### src/rtl/md_hazard_ctrl.sv
// md_hazard_ctrl: decides whether D may advance (register and HI/LO hazards)
// and sequences the shared multiply/divide unit's busy window.
module md_hazard_ctrl #(
    parameter int MULT_CYCLES = 5,
    parameter int DIV_CYCLES  = 10
) (
    input  logic        clk,
    input  logic        reset,
    input  logic [4:0]  D_A1,
    input  logic [4:0]  D_A2,
    input  logic [1:0]  D_tuse_rs,
    input  logic [1:0]  D_tuse_rt,
    input  logic        D_is_md,
    input  logic [4:0]  E_A3,
    input  logic        E_regWrite,
    input  logic [1:0]  E_tnew,
    input  logic [4:0]  M_A3,
    input  logic        M_regWrite,
    input  logic [1:0]  M_tnew,
    input  logic        E_md_start,
    input  logic        E_md_op,
    output logic        stall,
    output logic        F_en,
    output logic        D_en,
    output logic        E_clr,
    output logic        md_busy,
    output logic        md_done,
    output logic [31:0] stall_cnt
);
    typedef enum logic [1:0] {IDLE, BUSY, DONE} state_t;
    state_t state, state_nx;
    logic [3:0] cnt, cnt_nx, load_cnt;
    logic rs_haz, rt_haz, md_haz;
    assign rs_haz = (E_regWrite && E_A3 != 5'd0 && E_A3 == D_A1 && D_tuse_rs < E_tnew) ||
                    (M_regWrite && M_A3 != 5'd0 && M_A3 == D_A1 && D_tuse_rs < M_tnew);
    assign rt_haz = (E_regWrite && E_A3 != 5'd0 && E_A3 == D_A2 && D_tuse_rt < E_tnew) ||
                    (M_regWrite && M_A3 != 5'd0 && M_A3 == D_A2 && D_tuse_rt < M_tnew);
    // a start in E already claims the unit, so a HI/LO user in D must wait too
    assign md_haz   = D_is_md && (state == BUSY || E_md_start);
    assign stall    = reset && (rs_haz || rt_haz || md_haz);
    assign F_en     = ~stall;
    assign D_en     = ~stall;
    assign E_clr    = stall;
    assign md_busy  = state == BUSY;
    assign md_done  = state == DONE;
    assign load_cnt = E_md_op ? 4'(DIV_CYCLES) : 4'(MULT_CYCLES);
    // IDLE and DONE behave alike: a start loads the counter, otherwise fall to IDLE
    always_comb begin
        state_nx = IDLE;
        cnt_nx   = cnt;
        if (state == BUSY) begin
            cnt_nx   = cnt - 4'd1;
            state_nx = cnt == 4'd1 ? DONE : BUSY;
        end else if (E_md_start) begin
            cnt_nx   = load_cnt;
            state_nx = BUSY;
        end
    end
    always_ff @(posedge clk) begin
        if (!reset) begin
            state     <= IDLE;
            cnt       <= '0;
            stall_cnt <= '0;
        end else begin
            state <= state_nx;
            cnt   <= cnt_nx;
            if (stall && stall_cnt != '1)
                stall_cnt <= stall_cnt + 32'd1;
        end
    end
endmodule

### config.mk
export PLATFORM = asap7
export DESIGN_NAME = md_hazard_ctrl
export DESIGN_NICKNAME = d
export VERILOG_FILES = /design/src/rtl/md_hazard_ctrl.sv
export SDC_FILE = /design/constraint.sdc
export NUM_CORES = 1
export LEC_CHECK = 0
export BUFFER_PORTS_ARGS = -buffer_cell BUFx2_ASAP7_75t_R
export CORE_AREA = 0.8 0.8 9.2 9.4
export CORNER = TC
export CTS_CLUSTER_DIAMETER = 15
export CTS_CLUSTER_SIZE = 28
export DETAILED_ROUTE_END_ITERATION = 7
export DIE_AREA = 0 0 10 10.2
export PLACE_DENSITY = 0.91
export SETUP_SLACK_MARGIN = 2.0
export SYNTH_ARGS = -nofsm -noshare
export SYNTH_HDL_FRONTEND = slang
export SYNTH_SLANG_ARGS = --single-unit
### constraint.sdc
# times in ps, capacitances in fF
create_clock -name clk -period 710 [get_ports clk]
set_clock_uncertainty 20 [all_clocks]
set_input_delay 142 -clock clk [delete_from_list [all_inputs] [get_ports clk]]
set_output_delay 142 -clock clk [all_outputs]
set_load 1 [all_outputs]
==> metrics.md, run 1 <==
| Metric | Value |
|---|---|
| Part of the cycle the worst path needs | 0.788 |
| Clock Tree Root | BUFx2 |
| Share of layout cells above drive strength 1 | 0.392 |
| Register bit total from synthesis | 38 |
| Main synth FF type | DFFHQNx1 |
| Fill cells | 367 |
| Crit-path leading delay family | buffers and inverters |
| Clock tree from TritonCTS | built |
| Share of the synthesized area in the top cell type | 0.299 |
| Main combinational cell family by area after synthesis | simple AND/OR/NAND/NOR gates |
| CTS Sinks | 38 |
| Leakage | 39.5 nW |
| Syn. warnings | 1 |
| PostCTS Resize Cnt | 0 |
| Rel. slew slack | 0.271 |
| Critical Path RT | around 550 ps |
| Nets | 409 |
| Outcome | finished clean |
| R2R cell count | 7 |
| WL/cell | 1.76 um |
| First-pass GRT wire length | 1.26 mm |
| PwrDens | about 3200 nW/um2 |
| Simple-gate share of the synthesized area | 0.292 |
| Final setup vio count | 0 |
| WHS Path Cells | 1 |
| Non-Filler Instances | between 400 and 500 |
| Register area share after synthesis | 0.299 |
| Area of the core | 70.1 um2 |
| Post-placement cell count | 429 |
| Post-synthesis xor/xnor area fraction | 0.0951 |
| Pins Over Slew Limit | 0 |
| Setup TNS | 0 ps |
| Area growth, synth to finish | 19.5% |
| Cells after Synth | 307 |
| Setup CP Type | in2out |
| Critical path depth | 8 |
| Pin count of the biggest net entering global routing | 34 |
| Most frequent CP cell | BUFx2 |
| Critical Path Sink Type | output port |
| Max VDD drop | 1070 uV |
| Buffers on Ports | 72 |
| Compound-gate portion of the synthesized area | 0.227 |
| Minimum clock period | 560 ps |
| Syn_area_per_cell | between 0.1 and 0.15 um2 |
| Buf+Inv Stages, Crit Path | 3 |
| Pre-Repair DR Iteration Count | 4 |
| Worst path cell trace | BUFx2 > XNOR2x2 > AND3x1 > AND4x1 > OA211x2 > AOI221x1 > INVx1 > BUFx2 |
| Asr flop ratio synth | 0 |
| Synth cell types | 33 |
| Vias in the first global route | 3,019 |
| CTS Hold Bufs | 0 |
| Commonest cells after routing, fill and taps aside | 77 x BUFx2, 45 x INVx1, 38 x DFFHQNx1, 22 x XNOR2x2, 21 x AO21x1 |
| Adder-cell share of the synthesized area | 0.00353 |
| I/O pin count | 73 |
| Crit path DAT | 398 ps |
| Clk slew on worst S/H paths | 36 ps |
| Slew @ Worst Pin | ~230 ps |
| Synthesized cell area | roughly 37 um2 |
| Die width | 10 um |
| Detailed-route via count | 3,059 |
| Worst-path maximum fanout | 11 |
| Starting Density | 0.530 |
| DIE HEIGHT | approximately 10 um |
| GRT overflow | 0 |
| DRC | 0 |
| Post-CTS setup buffer count | 0 |
| Worst skew pair latency | approximately 55 ps |
| Fin. Hold Viols | 0 |
| Top area cells in the synthesized netlist | DFFHQNx1 30%, XNOR2x2 9.5%, INVx1 5.3% |
| Detail Route Antenna Nets | 0 |
| Min-delay worst type | reg2reg |
| CTS max path bufs | 2 |
| Total Die Area | 102 um2 |
| Max Clk Rate | 1790 MHz |
| GR Util All Layers | 0.0943 |
| Ant. Diodes | 0 |
| Syn Nets | ~340 |
| Initial DRC Count | 78 |
| H-tree depth | 2 |
| Max-Cap Viols | 0 |
| Row cnt | 31 |
| DP HPWL | 595 um |
| Yosys top cell by area | DFFHQNx1 |
| RSZ-0062 raised after global routing | no |
| GPL Wtd Cong | between 0.5 and 0.6 |
| Avg Vias per Cell | 7.00 |
| Final wirelength | 767 um |
| Largest stage delay on the critical path | 57 ps |
| Crit start category | primary input |
| CP max stage cell | INVx1 |
| Most common cell after layout, fill and taps aside | BUFx2 |
| TritonCTS buffer count | 5 |
## worst register-to-register path, delay by kind of cell (launching register included)
| family | cells | stage delay [ps] |
|---|---|---|
| flip-flops | 1 | 74 |
| AO/OA/AOI/OAI | 1 | 30 |
| AND/OR/NAND/NOR | 6 | 361 |
## synthesized netlist by cell type (9+ instances only)
cell type  count
OA21x2        11
INVx1         45
DFFHQNx1      38
AND2x2        14
AOI21x1       10
AND3x1        14
OAI21x1       12
OR5x1          9
OR3x1         20
BUFx2         11
NOR2x1        12
AO21x1        21
OR4x1         15
XNOR2x2       22
## power breakdown
group          switching (W)  internal, W
registers        0.000000994    0.0000643
logic              0.0000121    0.0000139
clock network      0.0000223    0.0000295
## kinds of logic after synthesis
family	Yosys count
XOR/XNOR	22
adder cells (fa/ha/maj)	1
AO/OA/AOI/OAI	74
flip-flops	38
AND/OR/NAND/NOR	113
buffers and inverters	59
## worst paths after layout
| kind | end | slack (ps) | from |
|---|---|---|---|
| setup / recovery | E_clr | 150 | M_A3[4] |
| hold / removal | stall_cnt[5] | 40 | stall_cnt[5] |
| setup reg to reg | stall_cnt[20] | 215 | stall_cnt[3] |
| hold reg to reg | stall_cnt[5] | 40 | stall_cnt[5] |
## area by class of cell
cell class	instances	area [um2]	area share
Clock buffer	8	1.12	0.0253
Sequential cell	38	11.1	0.250
Tap cell	62	1.81	0.0408
Multi-Input combinational cell	210	22.9	0.517
Timing Repair Buffer	74	5.42	0.122
Inverter	45	1.97	0.0444
## stage by stage
stage / instance area [um2] / util / power, W / hold slack, ps / setup slack [ps]
after global routing: 44.4 / 0.633 / 0.000146 / 43.9 / 141
after CTS: 44.4 / 0.633 / 0.000143 / 40.1 / 151
after detailed placement: 43.2 / 0.617 / 0.0000942 / 41.6 / 151
after floorplan: 37.1 / - / 0.0000874 / 37.1 / 168
final: 44.4 / 0.633 / 0.000143 / 40.3 / 150
after global placement: 43.2 / 0.617 / 0.0000938 / 39.8 / 154
## sequential cells by signal, summed over array words and instances, names as in the netlist
name,count
cnt,4
state,2
stall_cnt,32
## metal layers
layer	routed length (um)	track usage
M7	0	0
M6	0	0
M5	23	0.0273
M4	97	0.0421
M3	382	0.202
M2	264	0.185
No activity file was read; power rests on OpenSTA's default activity.
==> run 2: changes to the inputs <==
--- a/config.mk
+++ b/config.mk
@@ -6,13 +6,13 @@
 export NUM_CORES = 1
 export LEC_CHECK = 0
 export BUFFER_PORTS_ARGS = -buffer_cell BUFx2_ASAP7_75t_R
-export CORE_AREA = 0.8 0.8 9.2 9.4
+export CORE_AREA = 0.8 0.8 9.7 9.9
 export CORNER = TC
 export CTS_CLUSTER_DIAMETER = 15
 export CTS_CLUSTER_SIZE = 28
 export DETAILED_ROUTE_END_ITERATION = 7
-export DIE_AREA = 0 0 10 10.2
-export PLACE_DENSITY = 0.91
+export DIE_AREA = 0 0 10.5 10.7
+export PLACE_DENSITY = 0.87
 export SETUP_SLACK_MARGIN = 2.0
 export SYNTH_ARGS = -nofsm -noshare
 export SYNTH_HDL_FRONTEND = slang
==> constraint.sdc (replaced) <==
# times in ps, capacitances in fF
create_clock -name clk -period 500 [get_ports clk]
set_clock_uncertainty 20 [all_clocks]
set_input_delay 100 -clock clk [delete_from_list [all_inputs] [get_ports clk]]
set_output_delay 100 -clock clk [all_outputs]
set_load 1 [all_outputs]
==> run 2 against run 1 <==
Net effect: wire length is 1.2% higher; first-iteration DRC count is 42% lower; highest routed layer unchanged; count of clock-buffer cells in the layout is 1 lower; global-route usage is 0.82 points lower; critical path type unchanged.
==> metrics.md, run 2 (synthesized netlist as in run 1, its figures left out) <==
| Metric | Value |
|---|---|
| Share of layout cells above drive strength 1 | 0.398 (was 0.392) |
| Max VDD drop | 1080 uV (was 1070 uV) |
| Minimum clock period | around 450 ps |
| Crit start category | primary input (unchanged) |
| Commonest cells after routing, fill and taps aside | 79 x BUFx2, 45 x INVx1, 38 x DFFHQNx1, 22 x XNOR2x2, 21 x AO21x1 (was 77 x BUFx2, 45 x INVx1, 38 x DFFHQNx1, 22 x XNOR2x2, 21 x AO21x1) |
| Max Clk Rate | 2210 MHz |
| Area growth, synth to finish | 19.3% (was 19.5%) |
| Vias in the first global route | 2,992 (was 3,019) |
| Final wirelength | 776 um (was 767 um) |
| DP HPWL | 622 um (was 595 um) |
| WL/cell | 1.74 um (was 1.76 um) |
| Register bank with the most flops | stall_cnt (unchanged) |
| CTS Hold Bufs | 0 (unchanged) |
| Detail Route Antenna Nets | 0 (unchanged) |
| Rel. slew slack | 0.593 (was 0.271) |
| Most common cell after layout, fill and taps aside | BUFx2 (unchanged) |
| Post-CTS setup buffer count | 0 (unchanged) |
| CTS Sinks | 38 (unchanged) |
| Setup TNS | 0 ps (unchanged) |
| Final setup vio count | 0 (unchanged) |
| Clock tree from TritonCTS | built (unchanged) |
| Min-delay worst type | reg2reg (unchanged) |
| Outcome | finished clean (unchanged) |
| Slew @ Worst Pin | 130 ps (was 233 ps) |
| RSZ-0062 raised after global routing | no (unchanged) |
| H-tree depth | 2 (unchanged) |
| Detailed-route via count | 3,041 (was 3,059) |
| Leakage | 39.3 nW (was 39.5 nW) |
| Avg Vias per Cell | 6.83 (was 7.00) |
| Fill cells | 412 (was 367) |
| Fin. Hold Viols | 0 (unchanged) |
| GR Util All Layers | 0.0860 (was 0.0943) |
| Pin count of the biggest net entering global routing | 24 (was 34) |
| Total Die Area | 112 um2 (was 102 um2) |
| Crit path DAT | 332 ps (was 398 ps) |
| Ant. Diodes | 0 (unchanged) |
| Final Total Pwr | 0.000173 W (was 0.000143 W) |
| Critical Path Sink Type | output port (unchanged) |
| Worst skew pair latency | 54 ps (was 55 ps) |
| Area of the core | 78.9 um2 (was 70.1 um2) |
| Nets | 414 (was 409) |
| Max-Cap Viols | 0 (unchanged) |
| PwrDens | 3910 nW/um2 (was 3230 nW/um2) |
| Initial DRC Count | 45 (was 78) |
| Largest register FFs | 32 (unchanged) |
| Top flop regs | stall_cnt (32), cnt (4), state (2) (unchanged) |
| GRT overflow | 0 (unchanged) |
| First-pass GRT wire length | 1.27 mm (was 1.26 mm) |
| DRC | 0 (unchanged) |
| GPL Wtd Cong | 0.555 (was 0.562) |
| PostCTS Resize Cnt | 0 (unchanged) |
| Pins Over Slew Limit | 0 (unchanged) |
| Starting Density | 0.470 (was 0.530) |
| Setup CP Type | in2out (unchanged) |
| TritonCTS buffer count | 5 (unchanged) |
| Buffers on Ports | 72 (unchanged) |
| Clock Tree Root | BUFx2 (unchanged) |
| Clk slew on worst S/H paths | 34 ps (was 36 ps) |
| DIE HEIGHT | 10.7 um (was 10.2 um) |
| Worst-path maximum fanout | 17 (was 11) |
| Die width | 10.5 um (was 10 um) |
| I/O pin count | 73 (unchanged) |
| Pre-Repair DR Iteration Count | 2 (was 4) |
| Part of the cycle the worst path needs | 0.904 |
| Critical Path RT | 380 ps (was 548 ps) |
| Row cnt | 33 (was 31) |
| CTS max path bufs | 2 (unchanged) |
[run 2: path summary, 6_finish.rpt]
path,start,endpoint,slack [ps],cells past startpoint
min,stall_cnt[5],stall_cnt[5],42,1
max,M_A3[4],F_en,48,8
max reg2reg,stall_cnt[3],stall_cnt[26],60,7
min reg2reg,stall_cnt[5],stall_cnt[5],42,1
[run 2: per-layer routing]
metal | share of wire | vias to the layer above | routed length [um] | track usage
M1 | - | 1226 | - | -
M2 | 0.35 | 1582 | 273 | 0.166
M3 | 0.50 | 201 | 387 | 0.184
M4 | 0.12 | 32 | 95 | 0.0451
M5 | 0.026 | 0 | 20 | 0.0228
M6 | 0 | 0 | 0 | 0
M7 | 0 | - | 0 | 0
[run 2: cell type report]
class / count / area [um2] / area share
clock buffers: 7 / 0.510 / 0.0115
well taps: 66 / 1.92 / 0.0434
multi-input cells: 210 / 22.9 / 0.518
repair buffers: 79 / 5.86 / 0.132
inverters: 45 / 1.97 / 0.0444
flip-flops and latches: 38 / 11.1 / 0.250
[run 2: critical path, cell delays in order]
cell and delay (ps):
BUFx2 19, XNOR2x2 30, AND3x1 24, AND4x1 30, OA211x2 31, AOI221x1 23, BUFx3 42, BUFx2 30
[run 2: metrics by stage]
stage,instances,setup WS (ps),util,hold slack (ps),instance area [um2]
finish,445,48.2,0.561,42.2,44.3
global route,445,39.6,0.561,44.9,44.3
CTS,445,49.3,0.561,42.5,44.3
detailed placement,438,49.3,0.555,44.2,43.8
global placement,438,51.8,0.555,39.2,43.8
floorplan,307,42.5,-,37.1,37.1
[run 2: where the power goes]
part	internal (W)	leakage, nW	switching, W
logic	0.0000203	30.4	0.0000173
registers	0.0000913	8.35	0.00000143
clock network	0.0000141	0.477	0.0000289
total	0.000126	39.3	0.0000476
